===== src/rtl/alu_exec_if.sv =====
// alu_exec_if: request/response bundle between the pipeline controller and alu_exec.
// The master drives start/op/operands; the slave (alu_exec) returns results and status.
interface alu_exec_if #(
  parameter int WIDTH = 32
);
  logic             start;
  logic [2:0]       op;
  logic [WIDTH-1:0] a;
  logic [WIDTH-1:0] b;
  logic [WIDTH-1:0] result;
  logic             zero;
  logic [WIDTH-1:0] hi;
  logic [WIDTH-1:0] lo;
  logic             busy;
  logic             done;
  logic             div_zero;

  modport master (
    output start, op, a, b,
    input  result, zero, hi, lo, busy, done, div_zero
  );

  modport slave (
    input  start, op, a, b,
    output result, zero, hi, lo, busy, done, div_zero
  );
endinterface


===== src/rtl/alu_exec.sv =====
// alu_exec: execute-stage ALU; single-cycle AND/OR/ADD/SUB/SLT/NOP, iterative MULT/DIV into HI/LO.
// Define ALU_SIGNED_MULDIV_EN for two's-complement MULT/DIV; the default build is unsigned.
module alu_exec #(
  parameter int WIDTH = 32
) (
  input logic       clk,
  input logic       rst_n,
  alu_exec_if.slave bus
);
  localparam int CNT_W = $clog2(WIDTH + 1);
  localparam logic [2:0] OP_AND  = 3'b000;
  localparam logic [2:0] OP_OR   = 3'b001;
  localparam logic [2:0] OP_ADD  = 3'b010;
  localparam logic [2:0] OP_SUB  = 3'b011;
  localparam logic [2:0] OP_SLT  = 3'b100;
  localparam logic [2:0] OP_DIV  = 3'b101;
  localparam logic [2:0] OP_MULT = 3'b111;

  typedef enum logic [1:0] {IDLE, RUN, FIX} state_t;

  state_t             state_q, state_d;
  logic [CNT_W-1:0]   cnt_q, cnt_d;
  logic [2*WIDTH-1:0] acc_q, acc_d;
  logic [WIDTH-1:0]   opnd_q, opnd_d;
  logic               is_div_q, is_div_d, dz_q, dz_d;
  logic               neg_lo_q, neg_lo_d, neg_hi_q, neg_hi_d;
  logic [WIDTH-1:0]   result_q, result_d, hi_q, hi_d, lo_q, lo_d;
  logic               zero_q, zero_d, busy_q, busy_d, done_q, done_d, divz_q, divz_d;

  logic [WIDTH-1:0]        alu_res, a_m, b_m, fix_hi, fix_lo;
  logic [WIDTH:0]          sum, shifted, trial;
  logic [2*WIDTH-1:0]      prod_fix;
  logic signed [WIDTH-1:0] a_s, b_s;

  function automatic logic [WIDTH-1:0] cneg(input logic [WIDTH-1:0] v, input logic n);
    return n ? -v : v;
  endfunction

  function automatic logic [2*WIDTH-1:0] cneg2(input logic [2*WIDTH-1:0] v, input logic n);
    return n ? -v : v;
  endfunction

  always_comb begin
    alu_res = '0;
    a_s     = bus.a;
    b_s     = bus.b;
    case (bus.op)
      OP_AND:  alu_res = bus.a & bus.b;
      OP_OR:   alu_res = bus.a | bus.b;
      OP_ADD:  alu_res = bus.a + bus.b;
      OP_SUB:  alu_res = bus.a - bus.b;
      OP_SLT:  alu_res = {{(WIDTH-1){1'b0}}, (a_s < b_s)};
      default: alu_res = '0;
    endcase
  end

  always_comb begin
    state_d  = state_q;
    cnt_d    = cnt_q;
    acc_d    = acc_q;
    opnd_d   = opnd_q;
    is_div_d = is_div_q;
    dz_d     = dz_q;
    neg_lo_d = neg_lo_q;
    neg_hi_d = neg_hi_q;
    result_d = result_q;
    zero_d   = zero_q;
    hi_d     = hi_q;
    lo_d     = lo_q;
    busy_d   = busy_q;
    done_d   = 1'b0;
    divz_d   = divz_q;
    a_m      = bus.a;
    b_m      = bus.b;
    sum      = '0;
    shifted  = '0;
    trial    = '0;
    fix_hi   = acc_q[2*WIDTH-1:WIDTH];
    fix_lo   = acc_q[WIDTH-1:0];
    prod_fix = acc_q;

    case (state_q)
      IDLE: begin
        if (bus.start) begin
          divz_d = 1'b0;
          if (bus.op == OP_MULT || bus.op == OP_DIV) begin
`ifdef ALU_SIGNED_MULDIV_EN
            a_m      = cneg(bus.a, bus.a[WIDTH-1]);
            b_m      = cneg(bus.b, bus.b[WIDTH-1]);
            neg_lo_d = bus.a[WIDTH-1] ^ bus.b[WIDTH-1];
            neg_hi_d = bus.a[WIDTH-1];
`else
            neg_lo_d = 1'b0;
            neg_hi_d = 1'b0;
`endif
            busy_d   = 1'b1;
            cnt_d    = CNT_W'(WIDTH);
            is_div_d = (bus.op == OP_DIV);
            dz_d     = 1'b0;
            state_d  = RUN;
            if (bus.op == OP_DIV && bus.b == '0) begin
              // Divide-by-zero skips the iterations; FIX publishes hi=a, lo=all ones.
              dz_d    = 1'b1;
              acc_d   = {bus.a, {WIDTH{1'b1}}};
              cnt_d   = '0;
              state_d = FIX;
            end else if (bus.op == OP_DIV) begin
              acc_d  = {{WIDTH{1'b0}}, a_m};
              opnd_d = b_m;
            end else begin
              acc_d  = {{WIDTH{1'b0}}, b_m};
              opnd_d = a_m;
            end
          end else begin
            result_d = alu_res;
            zero_d   = (alu_res == '0);
            done_d   = 1'b1;
          end
        end
      end

      RUN: begin
        if (is_div_q) begin
          // Restoring step: upper half is the partial remainder, lower half shifts in quotient bits.
          shifted = {acc_q[2*WIDTH-1:WIDTH], acc_q[WIDTH-1]};
          trial   = shifted - {1'b0, opnd_q};
          if (!trial[WIDTH]) acc_d = {trial[WIDTH-1:0], acc_q[WIDTH-2:0], 1'b1};
          else               acc_d = {shifted[WIDTH-1:0], acc_q[WIDTH-2:0], 1'b0};
        end else begin
          sum   = {1'b0, acc_q[2*WIDTH-1:WIDTH]} + (acc_q[0] ? {1'b0, opnd_q} : '0);
          acc_d = {sum, acc_q[WIDTH-1:1]};
        end
        cnt_d = cnt_q - CNT_W'(1);
        if (cnt_q == CNT_W'(1)) state_d = FIX;
      end

      FIX: begin
        if (!dz_q) begin
          if (is_div_q) begin
            fix_lo = cneg(acc_q[WIDTH-1:0], neg_lo_q);
            fix_hi = cneg(acc_q[2*WIDTH-1:WIDTH], neg_hi_q);
          end else begin
            prod_fix = cneg2(acc_q, neg_lo_q);
            fix_hi   = prod_fix[2*WIDTH-1:WIDTH];
            fix_lo   = prod_fix[WIDTH-1:0];
          end
        end
        hi_d     = fix_hi;
        lo_d     = fix_lo;
        result_d = fix_lo;
        zero_d   = (fix_lo == '0);
        divz_d   = dz_q;
        done_d   = 1'b1;
        busy_d   = 1'b0;
        cnt_d    = '0;
        state_d  = IDLE;
      end

      default: state_d = IDLE;
    endcase
  end

  always_ff @(posedge clk or negedge rst_n) begin
    if (!rst_n) begin
      state_q  <= IDLE;
      cnt_q    <= '0;
      acc_q    <= '0;
      opnd_q   <= '0;
      is_div_q <= 1'b0;
      dz_q     <= 1'b0;
      neg_lo_q <= 1'b0;
      neg_hi_q <= 1'b0;
      result_q <= '0;
      zero_q   <= 1'b0;
      hi_q     <= '0;
      lo_q     <= '0;
      busy_q   <= 1'b0;
      done_q   <= 1'b0;
      divz_q   <= 1'b0;
    end else begin
      state_q  <= state_d;
      cnt_q    <= cnt_d;
      acc_q    <= acc_d;
      opnd_q   <= opnd_d;
      is_div_q <= is_div_d;
      dz_q     <= dz_d;
      neg_lo_q <= neg_lo_d;
      neg_hi_q <= neg_hi_d;
      result_q <= result_d;
      zero_q   <= zero_d;
      hi_q     <= hi_d;
      lo_q     <= lo_d;
      busy_q   <= busy_d;
      done_q   <= done_d;
      divz_q   <= divz_d;
    end
  end

  assign bus.result   = result_q;
  assign bus.zero     = zero_q;
  assign bus.hi       = hi_q;
  assign bus.lo       = lo_q;
  assign bus.busy     = busy_q;
  assign bus.done     = done_q;
  assign bus.div_zero = divz_q;
endmodule


===== src/flat_wrapper.sv =====
// flat-port wrapper written by rule: the top's interface ports become plain ports
module alu_exec_flat 
#(
  parameter int WIDTH = 32
)
  (clk, rst_n, bus_start, bus_op, bus_a, bus_b, bus_result, bus_zero, bus_hi, bus_lo, bus_busy, bus_done, bus_div_zero);
  alu_exec_if #(.WIDTH(WIDTH)) bus_i ();
  input logic clk;
  input logic rst_n;
  input wire logic [$bits(bus_i.start)-1:0] bus_start;
  input wire logic [$bits(bus_i.op)-1:0] bus_op;
  input wire logic [$bits(bus_i.a)-1:0] bus_a;
  input wire logic [$bits(bus_i.b)-1:0] bus_b;
  output wire logic [$bits(bus_i.result)-1:0] bus_result;
  output wire logic [$bits(bus_i.zero)-1:0] bus_zero;
  output wire logic [$bits(bus_i.hi)-1:0] bus_hi;
  output wire logic [$bits(bus_i.lo)-1:0] bus_lo;
  output wire logic [$bits(bus_i.busy)-1:0] bus_busy;
  output wire logic [$bits(bus_i.done)-1:0] bus_done;
  output wire logic [$bits(bus_i.div_zero)-1:0] bus_div_zero;
  assign bus_i.start = bus_start;
  assign bus_i.op = bus_op;
  assign bus_i.a = bus_a;
  assign bus_i.b = bus_b;
  assign bus_result = bus_i.result;
  assign bus_zero = bus_i.zero;
  assign bus_hi = bus_i.hi;
  assign bus_lo = bus_i.lo;
  assign bus_busy = bus_i.busy;
  assign bus_done = bus_i.done;
  assign bus_div_zero = bus_i.div_zero;
  alu_exec #(.WIDTH(WIDTH)) u_core (.clk(clk), .rst_n(rst_n), .bus(bus_i));
endmodule

===== config.mk =====
export PLATFORM = asap7
export DESIGN_NAME = alu_exec_flat
export DESIGN_NICKNAME = d
export VERILOG_FILES = /design/src/rtl/alu_exec_if.sv /design/src/rtl/alu_exec.sv /design/src/flat_wrapper.sv
export SDC_FILE = /design/constraint.sdc
export NUM_CORES = 1
export LEC_CHECK = 0
export BUFFER_PORTS_ARGS = -buffer_cell BUFx4_ASAP7_75t_R
export CORE_ASPECT_RATIO = 1.75
export CORE_UTILIZATION = 25
export CORNER = TC
export DETAILED_ROUTE_END_ITERATION = 10
export PLACE_DENSITY = 0.42
export SKIP_CTS_REPAIR_TIMING = 1
export SYNTH_ARGS = -nofsm -noshare
export SYNTH_HDL_FRONTEND = slang
export SYNTH_SLANG_ARGS = --single-unit

===== constraint.sdc =====
# times in ps, capacitances in fF
create_clock -name clk -period 730 [get_ports clk]
set_input_delay 73 -clock clk [delete_from_list [all_inputs] [get_ports clk]]
set_output_delay 73 -clock clk [all_outputs]
set_load 2 [all_outputs]

==> results of run 1 <==
-- cell type report --
type | instances | area, um^2
clock buffer | 22 | 7.32
clock inverter | 1 | 0.117
fill | 6606 | 967
inverter | 287 | 12.6
multi-input combinational | 2097 | 227
sequential | 206 | 78.1
tap | 448 | 13.1
tie | 206 | 9.01
timing repair buffer | 217 | 21.8
-- metrics by stage --
stage	util, %	hold slack, ps
after floorplan	-	51.8
after global placement	27.1	57.7
after detailed placement	27.1	58.7
after CTS	27.6	-5.20
after global routing	27.6	7.63
final	27.6	11.4
-- worst min path at each step --
| stage | endpoint | slack [ps] | cells after the start |
|---|---|---|---|
| finish | u_core.bus.hi[2]$_DFFE_PN0P_ | 11 | 2 |
| global route | u_core.bus.hi[2]$_DFFE_PN0P_ | 8 | 2 |
| CTS | u_core.acc_q[41]$_DFFE_PN0P_ | -5 | 1 |
| detailed placement | u_core.bus.result[21]$_DFFE_PN0P_ | 59 | 1 |
| global placement | u_core.bus.result[21]$_DFFE_PN0P_ | 58 | 1 |
| floorplan | u_core.acc_q[0]$_DFFE_PN0P_ | 52 | 0 |
-- logic make-up after synthesis --
group,count (synthesis),share of synthesized area (%)
xor+xnor,223,10.7
other cells,1,0.0130
buf+inv,522,8.97
compound gates,923,30.2
simple gates,868,23.6
fa+ha+maj,83,3.35
flops,206,23.3
-- worst reg2reg max path, stage by stage, from the launching register on --
cell                     delay (ps)
DFFASRHQNx1_ASAP7_75t_R          76
INVx1_ASAP7_75t_R                24
AND2x2_ASAP7_75t_R               27
FAx1_ASAP7_75t_R                 23
MAJx2_ASAP7_75t_R                38
MAJx2_ASAP7_75t_R                33
AO211x2_ASAP7_75t_R              31
AO221x1_ASAP7_75t_R              50
AO221x1_ASAP7_75t_R              45
OR4x1_ASAP7_75t_R                56
AND3x2_ASAP7_75t_R               44
BUFx3_ASAP7_75t_R                41
AND3x1_ASAP7_75t_R               30
OR3x1_ASAP7_75t_R                28
OA211x2_ASAP7_75t_R              37
OAI22x1_ASAP7_75t_R              16
-- sequential cells by signal, summed over array words and instances (netlist names) --
signal,cells
u_core.dz_q,1
u_core.bus.busy,1
u_core.bus.zero,1
u_core.cnt_q,6
u_core.bus.lo,32
u_core.state_q,2
u_core.is_div_q,1
u_core.bus.hi,32
u_core.bus.result,32
u_core.bus.done,1
u_core.acc_q,64
u_core.opnd_q,32
u_core.bus.div_zero,1
-- report_power, final --
group	internal (W)	switching, W
Clock	0.000223	0.000139
Combinational	0.00120	0.00117
Sequential	0.000569	0.000182
-- cell usage in the layout, fill, tap and decap left out, drive strengths merged, types with 6 or more instances in the layout --
master,synthesis,final
MAJ,78,78
NOR3,9,9
AND4,41,41
NAND2,132,132
AND3,83,83
NOR2,79,79
AOI21,45,45
AOI211,15,15
XNOR2,178,178
AO21,343,343
OA211,128,128
AO222,7,7
AOI22,8,8
OA21,206,206
OAI21,24,24
TIEHI,1,206
OA22,15,15
XOR2,45,45
BUF,235,239
AO22,17,17
AND5,7,7
AND2,246,246
INV,287,288
OR3,156,156
AO221,45,45
OR2,55,55
AO32,26,26
OR4,39,39
OAI22,17,17
DFFASRHQN,206,206
OR5,15,15
NAND3,6,6
-- metal layers --
| layer | routed length (um) | vias to the layer above |
|---|---|---|
| M7 | 0 | - |
| M1 | - | 10000 |
| M5 | 487 | 0 |
| M6 | 0 | 0 |
| M3 | 7010 | 1163 |
| M4 | 521 | 169 |
| M2 | 4440 | 16500 |
==> flow_summary.html, run 1 <==
<table>
<tr><th>Metric</th><th>Value</th></tr>
<tr><th colspan="2">STA</th></tr>
<tr><td>Pins Over Slew Limit</td><td>0</td></tr>
<tr><td>Sum of negative setup slack</td><td>0 ps</td></tr>
<tr><td>Post-route minimum period</td><td>619 ps</td></tr>
<tr><td>Unrepaired setup endpoints after global routing</td><td>no</td></tr>
<tr><td>Transition time of the tightest slew-check pin</td><td>300 ps</td></tr>
<tr><td>Worst max-slew margin expressed relative to the limit</td><td>6.24%</td></tr>
<tr><td>Post-route fraction of the period consumed by the critical path</td><td>84.8%</td></tr>
<tr><td>Worst setup margin</td><td>111 ps</td></tr>
<tr><td>Fmax</td><td>1.62 GHz</td></tr>
<tr><td>Final hold violation count</td><td>0</td></tr>
<tr><td>Clock tree skew after final layout</td><td>9.13 ps</td></tr>
<tr><td>Final number of setup-violating endpoints</td><td>0</td></tr>
<tr><th colspan="2">Setup path</th></tr>
<tr><td>Worst stage delay on the critical path</td><td>76 ps</td></tr>
<tr><td>Instance count on the critical path</td><td>15</td></tr>
<tr><td>Critical path start-end classification</td><td>reg -&gt; reg</td></tr>
<tr><td>Critical path required time</td><td>786 ps</td></tr>
<tr><td>Standard cell with the maximum stage delay on the critical path</td><td>DFFASRHQNx1_ASAP7_75t_R</td></tr>
<tr><td>Critical register-to-register path endpoint</td><td>u_core.acc_q[59]$_DFFE_PN0P_</td></tr>
<tr><td>WP buf/inv</td><td>2</td></tr>
<tr><td>Reg2Reg Setup Slack</td><td>111 ps</td></tr>
<tr><td>Critical Path AT</td><td>674 ps</td></tr>
<tr><td>Worst setup SP type</td><td>flop</td></tr>
<tr><td>Highest fanout seen on the critical path</td><td>13</td></tr>
<tr><td>Setup crit end</td><td>u_core.acc_q[59]$_DFFE_PN0P_</td></tr>
<tr><td>Critical-path cell list</td><td>INVx1 -&gt; AND2x2 -&gt; FAx1 -&gt; MAJx2 -&gt; MAJx2 -&gt; AO211x2 -&gt; AO221x1 -&gt; AO221x1 -&gt; OR4x1 -&gt; AND3x2 -&gt; BUFx3 -&gt; AND3x1 -&gt; OR3x1 -&gt; OA211x2 -&gt; OAI22x1</td></tr>
<tr><td>Setup crit end kind</td><td>flop</td></tr>
<tr><td>Critical path startpoint</td><td>u_core.opnd_q[0]$_DFFE_PN0P_</td></tr>
<tr><td>Largest delay share family, worst path</td><td>simple AND/OR/NAND/NOR gates</td></tr>
<tr><td>R2R depth</td><td>15</td></tr>
<tr><td>Crit Reg-Reg Startpoint</td><td>u_core.opnd_q[0]$_DFFE_PN0P_</td></tr>
<tr><th colspan="2">GRT</th></tr>
<tr><td>Most used routing layer</td><td>M3</td></tr>
<tr><td>Maximum number of pins on one net before global-route repair</td><td>71</td></tr>
<tr><td>M2 track utilization from global routing</td><td>19.3%</td></tr>
<tr><td>Total global-route track usage</td><td>9.65%</td></tr>
<tr><td>Wire length of the first global-routing pass</td><td>17300 um</td></tr>
<tr><td>GR Layer Usage M3</td><td>23.2%</td></tr>
<tr><td>M4 demand-to-capacity share in global routing</td><td>0.986%</td></tr>
<tr><td>Total congestion overflow</td><td>0</td></tr>
<tr><td>Vias in the first global route</td><td>24800</td></tr>
<tr><th colspan="2">Drt</th></tr>
<tr><td>Final routed DRC violation total</td><td>0</td></tr>
<tr><td>Drt total wl</td><td>12500 um</td></tr>
<tr><td>Number of DRC violations after detailed-routing iteration 0</td><td>619</td></tr>
<tr><td>Antenna violation net count after detailed routing</td><td>0</td></tr>
<tr><td>Vias per cell</td><td>8.01</td></tr>
<tr><td>Drt first pass iters</td><td>4</td></tr>
<tr><td>Avg WL per Cell</td><td>3.58 um</td></tr>
<tr><td>Via Count</td><td>27900</td></tr>
<tr><th colspan="2">Synthesis</th></tr>
<tr><td>Synthesized area per cell</td><td>0.119 um^2</td></tr>
<tr><td>Summed instance area of the synthesized netlist</td><td>336 um^2</td></tr>
<tr><td>Number of distinct library cells after synthesis</td><td>48</td></tr>
<tr><td>Number of synthesis warnings</td><td>1</td></tr>
<tr><td>Top cell type by total area after synthesis</td><td>DFFASRHQNx1_ASAP7_75t_R</td></tr>
<tr><td>Most area-consuming cells after synthesis</td><td>DFFASRHQNx1_ASAP7_75t_R 23%, AO21x1_ASAP7_75t_R 8.9%, XNOR2x2_ASAP7_75t_R 8.3%</td></tr>
<tr><td>Most frequent cell after synthesis</td><td>AO21x1_ASAP7_75t_R</td></tr>
<tr><td>Commonest cells in the netlist</td><td>343 x AO21x1_ASAP7_75t_R, 284 x INVx1_ASAP7_75t_R, 246 x AND2x2_ASAP7_75t_R, 222 x BUFx2_ASAP7_75t_R</td></tr>
<tr><td>Instance count of the mapped netlist</td><td>2826</td></tr>
<tr><td>Count of state elements after synthesis</td><td>206</td></tr>
<tr><td>Share of synthesized flip-flops with an asynchronous set or reset</td><td>100%</td></tr>
<tr><td>Fraction of synthesized cell area taken by the top area cell type</td><td>23.3%</td></tr>
<tr><td>Most used flip-flop cell after synthesis</td><td>DFFASRHQNx1_ASAP7_75t_R</td></tr>
<tr><td>Fraction of the yosys area taken by sequential cells</td><td>23.3%</td></tr>
<tr><th colspan="2">Status</th></tr>
<tr><td>Status</td><td>finished clean</td></tr>
<tr><th colspan="2">Clock network</th></tr>
<tr><td>Clk sinks</td><td>206</td></tr>
<tr><td>CTS tree</td><td>done</td></tr>
<tr><td>Total clock buffers created by CTS</td><td>15</td></tr>
<tr><td>Clock Root Buffer</td><td>BUFx16f_ASAP7_75t_R</td></tr>
<tr><td>Insertion delay to the later sink of the worst-skew pair</td><td>80 ps</td></tr>
<tr><td>Largest buffer count on any clock path</td><td>3</td></tr>
<tr><td>Clock Pin Slew Worst Setup and Hold Paths</td><td>18 ps</td></tr>
<tr><td>H-Tree Level Count</td><td>1</td></tr>
<tr><th colspan="2">Placed design</th></tr>
<tr><td>Minimum setup slack after placement</td><td>113 ps</td></tr>
<tr><td>Final HPWL DP</td><td>9630 um</td></tr>
<tr><td>Final weighted congestion of routability-driven global placement</td><td>0.609</td></tr>
<tr><td>Number of port buffers</td><td>169</td></tr>
<tr><td>Instance count after placement with tap cells included</td><td>3460</td></tr>
<tr><td>Placed Instance Area</td><td>362 um^2</td></tr>
<tr><th colspan="2">Power and ir drop</th></tr>
<tr><td>IR drop worst, VDD</td><td>2800 uV</td></tr>
<tr><td>Overall power</td><td>0.00349 W</td></tr>
<tr><td>Leakage power</td><td>277 nW</td></tr>
<tr><td>P per Cell Area</td><td>9440 nW/um^2</td></tr>
<tr><th colspan="2">Finish</th></tr>
<tr><td>Syn-to-layout area delta</td><td>10.1%</td></tr>
<tr><td>Fraction of layout cells with a size suffix above 1</td><td>40.2%</td></tr>
<tr><td>Net count reported at finish</td><td>3105</td></tr>
<tr><td>Antenna fix cells</td><td>0</td></tr>
<tr><td>Finished Layout Cells</td><td>3484</td></tr>
<tr><td>Post-route design area</td><td>369 um^2</td></tr>
<tr><th colspan="2">Die</th></tr>
<tr><td>Die X</td><td>29.7 um</td></tr>
<tr><td>Row Count</td><td>179</td></tr>
<tr><td>Vertical extent of the die</td><td>50.5 um</td></tr>
<tr><td>Placeable core area</td><td>1340 um^2</td></tr>
<tr><td>Die Footprint</td><td>1500 um^2</td></tr>
<tr><td>Number of I/O pins</td><td>170</td></tr>
<tr><td>Initial standard-cell utilization of the core</td><td>25.1%</td></tr>
<tr><th colspan="2">Flow run</th></tr>
<tr><td>Number of maximum-capacitance constraint violations</td><td>0</td></tr>
<tr><th colspan="2">Worst hold path</th></tr>
<tr><td>Path type of the worst min-delay path</td><td>in -&gt; async</td></tr>
</table>
(Power assumes the default switching activity.)
==> inputs of run 2 (changes only) <==
- PLACE_DENSITY: 0.42 -> 0.43
- clock period: 730 -> 520 ps (I/O delays scaled with it)
==> run 2 against run 1 <==
Net effect:
- the run now ends with negative setup slack unresolved
- count of clock-buffer cells in the layout decreased by 4
- hold slack lost 1.6 ps
- fmax rose by 11%
- final area is 8.2% higher
- cell count rose by 8.7%
- global-route usage barely moved
- non-clock buffer count grew 301
- clock power up 37%
- via count increased by 4.1%
- critical path depth did not move
- die area did not move
- largest power group unchanged
==> flow_summary.html, run 2 (synthesis gave the netlist of run 1 again) <==
<table>
<tr><th>Metric</th><th>Value</th></tr>
<tr><th colspan="2">Power and ir drop</th></tr>
<tr><td>Power spent charging and discharging nets</td><td>0.00220 W</td></tr>
<tr><td>Share of total power in combinational logic</td><td>72.1%</td></tr>
<tr><td>P per Cell Area</td><td>13100 nW/um^2</td></tr>
<tr><td>Leakage power</td><td>321 nW</td></tr>
<tr><td>Fraction of power spent switching nets</td><td>41.8%</td></tr>
<tr><td>Register share of total power</td><td>18.5%</td></tr>
<tr><td>IR drop worst, VDD</td><td>4990 uV</td></tr>
<tr><td>Share of power burned in the clock network</td><td>9.4%</td></tr>
<tr><td>Design internal power</td><td>0.00305 W</td></tr>
<tr><th colspan="2">STA</th></tr>
<tr><td>Fmax</td><td>1.80 GHz</td></tr>
<tr><td>Worst setup margin</td><td>-35.7 ps</td></tr>
<tr><td>Post-route minimum period</td><td>556 ps</td></tr>
<tr><td>Final number of setup-violating endpoints</td><td>33</td></tr>
<tr><td>Clock tree skew after final layout</td><td>7.84 ps</td></tr>
<tr><td>Pins Over Slew Limit</td><td>0</td></tr>
<tr><td>Worst max-slew margin expressed relative to the limit</td><td>25.1%</td></tr>
<tr><td>Hold slack final</td><td>9.80 ps</td></tr>
<tr><td>Transition time of the tightest slew-check pin</td><td>240 ps</td></tr>
<tr><td>Unrepaired setup endpoints after global routing</td><td>yes</td></tr>
<tr><td>Final hold violation count</td><td>0</td></tr>
<tr><td>Post-route fraction of the period consumed by the critical path</td><td>107%</td></tr>
<tr><th colspan="2">Clock network</th></tr>
<tr><td>Largest buffer count on any clock path</td><td>3</td></tr>
<tr><td>Clk sinks</td><td>206</td></tr>
<tr><td>Total clock buffers created by CTS</td><td>15</td></tr>
<tr><td>Clock Pin Slew Worst Setup and Hold Paths</td><td>17 ps</td></tr>
<tr><td>CTS tree</td><td>done</td></tr>
<tr><td>H-Tree Level Count</td><td>1</td></tr>
<tr><td>Insertion delay to the later sink of the worst-skew pair</td><td>79 ps</td></tr>
<tr><td>Clock Root Buffer</td><td>BUFx16f_ASAP7_75t_R</td></tr>
<tr><th colspan="2">GRT</th></tr>
<tr><td>GR Layer Usage M3</td><td>23.5%</td></tr>
<tr><td>Total global-route track usage</td><td>9.61%</td></tr>
<tr><td>Vias in the first global route</td><td>25800</td></tr>
<tr><td>Total congestion overflow</td><td>0</td></tr>
<tr><td>Maximum number of pins on one net before global-route repair</td><td>108</td></tr>
<tr><td>M4 demand-to-capacity share in global routing</td><td>1.10%</td></tr>
<tr><td>M2 track utilization from global routing</td><td>19.0%</td></tr>
<tr><td>Most used routing layer</td><td>M3</td></tr>
<tr><td>Wire length of the first global-routing pass</td><td>17300 um</td></tr>
<tr><th colspan="2">Die</th></tr>
<tr><td>Placeable core area</td><td>1340 um^2</td></tr>
<tr><td>Vertical extent of the die</td><td>50.5 um</td></tr>
<tr><td>Number of I/O pins</td><td>170</td></tr>
<tr><td>Die Footprint</td><td>1500 um^2</td></tr>
<tr><td>Die X</td><td>29.7 um</td></tr>
<tr><td>Initial standard-cell utilization of the core</td><td>25.1%</td></tr>
<tr><td>Row Count</td><td>179</td></tr>
<tr><th colspan="2">Drt</th></tr>
<tr><td>Avg WL per Cell</td><td>3.31 um</td></tr>
<tr><td>Via Count</td><td>29100</td></tr>
<tr><td>Number of DRC violations after detailed-routing iteration 0</td><td>600</td></tr>
<tr><td>Drt first pass iters</td><td>4</td></tr>
<tr><td>Vias per cell</td><td>7.67</td></tr>
<tr><td>Final routed DRC violation total</td><td>0</td></tr>
<tr><td>Antenna violation net count after detailed routing</td><td>0</td></tr>
<tr><td>Drt total wl</td><td>12600 um</td></tr>
<tr><th colspan="2">Setup path</th></tr>
<tr><td>Critical path start-end classification</td><td>reg -&gt; reg</td></tr>
<tr><td>Critical path required time</td><td>576 ps</td></tr>
<tr><td>Worst setup SP type</td><td>flop</td></tr>
<tr><td>Reg2Reg Setup Slack</td><td>-36 ps</td></tr>
<tr><td>Highest fanout seen on the critical path</td><td>8</td></tr>
<tr><td>R2R depth</td><td>15</td></tr>
<tr><td>Critical Path AT</td><td>612 ps</td></tr>
<tr><td>Setup crit end kind</td><td>flop</td></tr>
<tr><th colspan="2">Finish</th></tr>
<tr><td>Final core utilization</td><td>29.9%</td></tr>
<tr><td>Max reg flops</td><td>64</td></tr>
<tr><td>Commonest non-fill, non-tap cell in the layout</td><td>AO21x1_ASAP7_75t_R</td></tr>
<tr><td>Fraction of layout cells with a size suffix above 1</td><td>45.8%</td></tr>
<tr><td>Most frequent cells in the layout</td><td>342 x AO21x1_ASAP7_75t_R, 304 x BUFx3_ASAP7_75t_R, 282 x INVx1_ASAP7_75t_R</td></tr>
<tr><td>Antenna fix cells</td><td>0</td></tr>
<tr><td>Most flop-heavy register</td><td>u_core.acc_q</td></tr>
<tr><td>Syn-to-layout area delta</td><td>19.1%</td></tr>
<tr><td>Net count reported at finish</td><td>3408</td></tr>
<tr><th colspan="2">Placed design</th></tr>
<tr><td>Minimum setup slack after placement</td><td>-57.9 ps</td></tr>
<tr><td>Number of port buffers</td><td>169</td></tr>
<tr><td>Final weighted congestion of routability-driven global placement</td><td>0.612</td></tr>
<tr><td>Final HPWL DP</td><td>9820 um</td></tr>
<tr><th colspan="2">Worst hold path</th></tr>
<tr><td>Path type of the worst min-delay path</td><td>in -&gt; async</td></tr>
<tr><th colspan="2">Status</th></tr>
<tr><td>Failing checks</td><td>negative setup slack</td></tr>
<tr><td>Status</td><td>complete, but fails checks</td></tr>
<tr><th colspan="2">Flow run</th></tr>
<tr><td>Number of maximum-capacitance constraint violations</td><td>0</td></tr>
</table>
## run 2: final cells by class
| class | instances | area [um^2] |
|---|---|---|
| clock inverters | 6 | 0.773 |
| tie cells | 206 | 9.01 |
| inverters | 287 | 12.6 |
| fillers | 6691 | 937 |
| clock buffers | 18 | 6.66 |
| flip-flops and latches | 206 | 78.1 |
| repair buffers | 518 | 50.4 |
| well taps | 448 | 13.1 |
| multi-input cells | 2099 | 229 |
## run 2: final timing paths
kind | end | startpoint
worst max-delay path | u_core.acc_q[42]$_DFFE_PN0P_ | u_core.opnd_q[0]$_DFFE_PN0P_
worst min-delay path | u_core.cnt_q[4]$_DFFE_PN0P_ | rst_n
worst max register to register | u_core.acc_q[42]$_DFFE_PN0P_ | u_core.opnd_q[0]$_DFFE_PN0P_
worst min register to register | u_core.bus.zero$_DFFE_PN0P_ | u_core.bus.zero$_DFFE_PN0P_
max in group asynchronous | u_core.bus.result[18]$_DFFE_PN0P_ | rst_n
min in group clk | u_core.bus.div_zero$_DFFE_PN0P_ | bus_start
## run 2: worst max-delay path, stage by stage, from the launching register on
cell and delay (ps):
DFFASRHQNx1_ASAP7_75t_R 61, INVx1_ASAP7_75t_R 16, AND2x2_ASAP7_75t_R 24, FAx1_ASAP7_75t_R 25
MAJx2_ASAP7_75t_R 37, MAJx2_ASAP7_75t_R 33, AO211x2_ASAP7_75t_R 31, AO221x2_ASAP7_75t_R 45
AO221x1_ASAP7_75t_R 38, OR4x1_ASAP7_75t_R 55, BUFx3_ASAP7_75t_R 30, AND3x4_ASAP7_75t_R 34
AND2x4_ASAP7_75t_R 25, XNOR2x2_ASAP7_75t_R 26, OA211x2_ASAP7_75t_R 33, OAI22x1_ASAP7_75t_R 15
## run 2: per-stage QoR
stage / area (um^2) / instances / setup TNS, ps / total power [W]
2_1_floorplan: 347 / 3031 / -575 / 0.00383
3_3_place_gp: 389 / 3748 / -910 / 0.00468
3_5_place_dp: 389 / 3748 / -900 / 0.00467
4_1_cts: 397 / 3772 / -799 / 0.00518
5_1_grt: 400 / 3788 / -1244 / 0.00544
6_report: 400 / 3788 / -819 / 0.00525
## run 2: layer usage
layer  share of wire [%]  wire length, um
M6                     0                0
M2                    35             4390
M4                   4.5              559
M3                    57             7190
M7                 0.056                7
M5                   3.3              408
## run 2: power by group through the flow
| stage | Combinational, W | Sequential (W) | Clock, W |
|---|---|---|---|
| 2_1_floorplan | 0.00289 | 0.000934 | 0 |
| 3_3_place_gp | 0.00370 | 0.000981 | 0 |
| 3_5_place_dp | 0.00369 | 0.000981 | 0 |
| 4_1_cts | 0.00371 | 0.000970 | 0.000504 |
| 5_1_grt | 0.00394 | 0.000982 | 0.000518 |
| 6_report | 0.00379 | 0.000969 | 0.000496 |
==> inputs of run 3 (changes only) <==
- PLACE_DENSITY: 0.43 -> not set
- PLACE_DENSITY_LB_ADDON: not set -> 0.3
- REMOVE_ABC_BUFFERS: not set -> 1
- SKIP_LAST_GASP: not set -> 1
==> run 3 against run 2 <==
Net effect:
- first-iteration DRC count rose by 4.7%
- final area shrank 0.59%
- fmax grew 1.5%
- cell count fell by 0.18%
- via count is 0.99% higher
- count of clock-buffer cells in the layout fell by 1
- sequential power up 2.9%
- die area stayed put
- power shrank 1.4%
- critical endpoint is now u_core.acc_q[59]$_DFFE_PN0P_
- the flow still finishes with violations (negative setup slack)
==> flow_summary.html, run 3 (synthesis gave the netlist of run 1 again) <==
<table>
<tr><th>Metric</th><th>Value</th></tr>
<tr><th colspan="2">Status</th></tr>
<tr><td>Status</td><td>complete, but fails checks</td></tr>
<tr><td>Failing checks</td><td>negative setup slack</td></tr>
<tr><th colspan="2">Finish</th></tr>
<tr><td>Syn-to-layout area delta</td><td>18.4%</td></tr>
<tr><td>Net count reported at finish</td><td>3403</td></tr>
<tr><td>Fraction of layout cells with a size suffix above 1</td><td>45.6%</td></tr>
<tr><td>Most flop-heavy register</td><td>u_core.acc_q</td></tr>
<tr><td>Final core utilization</td><td>29.7%</td></tr>
<tr><td>Max reg flops</td><td>64</td></tr>
<tr><td>Antenna fix cells</td><td>0</td></tr>
<tr><td>Most frequent cells in the layout</td><td>343 x AO21x1_ASAP7_75t_R, 312 x BUFx3_ASAP7_75t_R, 283 x INVx1_ASAP7_75t_R</td></tr>
<tr><td>Commonest non-fill, non-tap cell in the layout</td><td>AO21x1_ASAP7_75t_R</td></tr>
<tr><td>Finished Layout Cells</td><td>3781</td></tr>
<tr><th colspan="2">Power and ir drop</th></tr>
<tr><td>P per Cell Area</td><td>13000 nW/um^2</td></tr>
<tr><td>IR drop worst, VDD</td><td>3720 uV</td></tr>
<tr><td>Leakage power</td><td>318 nW</td></tr>
<tr><th colspan="2">Setup path</th></tr>
<tr><td>Standard cell with the maximum stage delay on the critical path</td><td>DFFASRHQNx1_ASAP7_75t_R</td></tr>
<tr><td>Worst setup SP type</td><td>flop</td></tr>
<tr><td>Highest fanout seen on the critical path</td><td>7</td></tr>
<tr><td>Critical Path AT</td><td>602 ps</td></tr>
<tr><td>Critical path start-end classification</td><td>reg -&gt; reg</td></tr>
<tr><td>Critical path required time</td><td>574 ps</td></tr>
<tr><td>WP buf/inv</td><td>2</td></tr>
<tr><td>Critical-path cell list</td><td>INVx1 -&gt; AND2x2 -&gt; FAx1 -&gt; MAJx2 -&gt; MAJx2 -&gt; AO211x2 -&gt; AO221x1 -&gt; AO221x1 -&gt; OR4x1 -&gt; AND3x4 -&gt; BUFx12f -&gt; AND3x1 -&gt; OR3x1 -&gt; OA211x2 -&gt; OAI22x1</td></tr>
<tr><td>Worst stage delay on the critical path</td><td>62 ps</td></tr>
<tr><td>Largest delay share family, worst path</td><td>compound AO/OA/AOI/OAI gates</td></tr>
<tr><td>Setup crit end kind</td><td>flop</td></tr>
<tr><th colspan="2">Placed design</th></tr>
<tr><td>Instance count after placement with tap cells included</td><td>3748</td></tr>
<tr><td>Number of port buffers</td><td>169</td></tr>
<tr><td>Minimum setup slack after placement</td><td>-62.7 ps</td></tr>
<tr><td>Final weighted congestion of routability-driven global placement</td><td>0.629</td></tr>
<tr><td>Final HPWL DP</td><td>9670 um</td></tr>
<tr><th colspan="2">GRT</th></tr>
<tr><td>Wire length of the first global-routing pass</td><td>17000 um</td></tr>
<tr><td>Total global-route track usage</td><td>9.44%</td></tr>
<tr><td>Maximum number of pins on one net before global-route repair</td><td>65</td></tr>
<tr><td>Vias in the first global route</td><td>26000</td></tr>
<tr><td>Total congestion overflow</td><td>0</td></tr>
<tr><th colspan="2">Drt</th></tr>
<tr><td>Avg WL per Cell</td><td>3.24 um</td></tr>
<tr><td>Via Count</td><td>29400</td></tr>
<tr><td>Drt total wl</td><td>12300 um</td></tr>
<tr><td>Final routed DRC violation total</td><td>0</td></tr>
<tr><td>Routed M2 length</td><td>3880 um</td></tr>
<tr><td>Vias per cell</td><td>7.76</td></tr>
<tr><td>Antenna violation net count after detailed routing</td><td>0</td></tr>
<tr><td>Drt first pass iters</td><td>4</td></tr>
<tr><td>Number of DRC violations after detailed-routing iteration 0</td><td>628</td></tr>
<tr><td>Routed wl M3</td><td>7110 um</td></tr>
<tr><td>M4 WL</td><td>720 um</td></tr>
<tr><th colspan="2">Clock network</th></tr>
<tr><td>Clock Pin Slew Worst Setup and Hold Paths</td><td>22 ps</td></tr>
<tr><td>Insertion delay to the later sink of the worst-skew pair</td><td>78 ps</td></tr>
<tr><td>Clk sinks</td><td>206</td></tr>
<tr><td>Largest buffer count on any clock path</td><td>3</td></tr>
<tr><td>Total clock buffers created by CTS</td><td>13</td></tr>
<tr><td>H-Tree Level Count</td><td>1</td></tr>
<tr><td>CTS tree</td><td>done</td></tr>
<tr><td>Clock Root Buffer</td><td>BUFx16f_ASAP7_75t_R</td></tr>
<tr><th colspan="2">Die</th></tr>
<tr><td>Placeable core area</td><td>1340 um^2</td></tr>
<tr><td>Die Footprint</td><td>1500 um^2</td></tr>
<tr><td>Row Count</td><td>179</td></tr>
<tr><td>Initial standard-cell utilization of the core</td><td>25.1%</td></tr>
<tr><td>Vertical extent of the die</td><td>50.5 um</td></tr>
<tr><td>Die X</td><td>29.7 um</td></tr>
<tr><td>Number of I/O pins</td><td>170</td></tr>
<tr><th colspan="2">STA</th></tr>
<tr><td>Final hold violation count</td><td>0</td></tr>
<tr><td>Final number of setup-violating endpoints</td><td>33</td></tr>
<tr><td>Worst max-slew margin expressed relative to the limit</td><td>12.0%</td></tr>
<tr><td>Unrepaired setup endpoints after global routing</td><td>yes</td></tr>
<tr><td>Clock tree skew after final layout</td><td>7.27 ps</td></tr>
<tr><td>Worst setup margin</td><td>-27.4 ps</td></tr>
<tr><td>Post-route fraction of the period consumed by the critical path</td><td>105%</td></tr>
<tr><td>Sum of negative setup slack</td><td>-555 ps</td></tr>
<tr><td>Pins Over Slew Limit</td><td>0</td></tr>
<tr><td>Fmax</td><td>1.83 GHz</td></tr>
<tr><td>Transition time of the tightest slew-check pin</td><td>282 ps</td></tr>
<tr><td>Post-route minimum period</td><td>547 ps</td></tr>
<tr><th colspan="2">Worst hold path</th></tr>
<tr><td>Path type of the worst min-delay path</td><td>in -&gt; async</td></tr>
<tr><th colspan="2">Flow run</th></tr>
<tr><td>Number of maximum-capacitance constraint violations</td><td>0</td></tr>
</table>
run 3: layout make-up:
type | instances | area, um^2
fill | 6461 | 939
multi-input combinational | 2097 | 228
sequential | 206 | 78.1
timing repair buffer | 517 | 50.0
tap | 448 | 13.1
inverter | 287 | 12.6
tie | 206 | 9.01
clock buffer | 17 | 6.07
clock inverter | 3 | 0.262
run 3: worst paths after layout:
kind | startpoint | end | slack, ps | cells after the start
max in group asynchronous | rst_n | u_core.opnd_q[22]$_DFFE_PN0P_ | 422 | 3
worst max register to register | u_core.opnd_q[0]$_DFFE_PN0P_ | u_core.acc_q[59]$_DFFE_PN0P_ | -27 | 15
min in group clk | bus_start | u_core.bus.div_zero$_DFFE_PN0P_ | 19 | 3
worst max-delay path | u_core.opnd_q[0]$_DFFE_PN0P_ | u_core.acc_q[59]$_DFFE_PN0P_ | -27 | 15
worst min-delay path | rst_n | u_core.opnd_q[8]$_DFFE_PN0P_ | 12 | 3
worst min register to register | u_core.bus.result[21]$_DFFE_PN0P_ | u_core.bus.result[21]$_DFFE_PN0P_ | 58 | 1
run 3: worst reg2reg max path: stages (launching register included):
cell and delay (ps):
DFFASRHQNx1_ASAP7_75t_R 62, INVx1_ASAP7_75t_R 17, AND2x2_ASAP7_75t_R 25, FAx1_ASAP7_75t_R 27, MAJx2_ASAP7_75t_R 38, MAJx2_ASAP7_75t_R 31, AO211x2_ASAP7_75t_R 31, AO221x1_ASAP7_75t_R 41
AO221x1_ASAP7_75t_R 39, OR4x1_ASAP7_75t_R 48, AND3x4_ASAP7_75t_R 40, BUFx12f_ASAP7_75t_R 25, AND3x1_ASAP7_75t_R 21, OR3x1_ASAP7_75t_R 28, OA211x2_ASAP7_75t_R 37, OAI22x1_ASAP7_75t_R 16
run 3: layer usage:
metal  GRT usage [%]  vias up  share of wire (%)
M7             0.162        -               0.20
M6            0.0327        2              0.033
M5              2.60        2                4.2
M4              1.12      217                5.9
M3              23.6     1492                 58
M2              17.5    17000                 32
M1                 -    10600                  -
run 3: power by group:
group / leakage, nW / internal [W] / switching, W
logic: 271 / 0.00195 / 0.00179
clock network: 10.0 / 0.000263 / 0.000184
registers: 36.0 / 0.000798 / 0.000199
total: 318 / 0.00301 / 0.00217
run 3: metrics by stage:
step,total power (W),hold WS (ps),area (um^2)
global placement,0.00464,52.3,388
finish,0.00518,12.2,397
detailed placement,0.00465,52.0,388
floorplan,0.00365,30.8,327
global route,0.00535,10.3,397
CTS,0.00510,-37.6,395
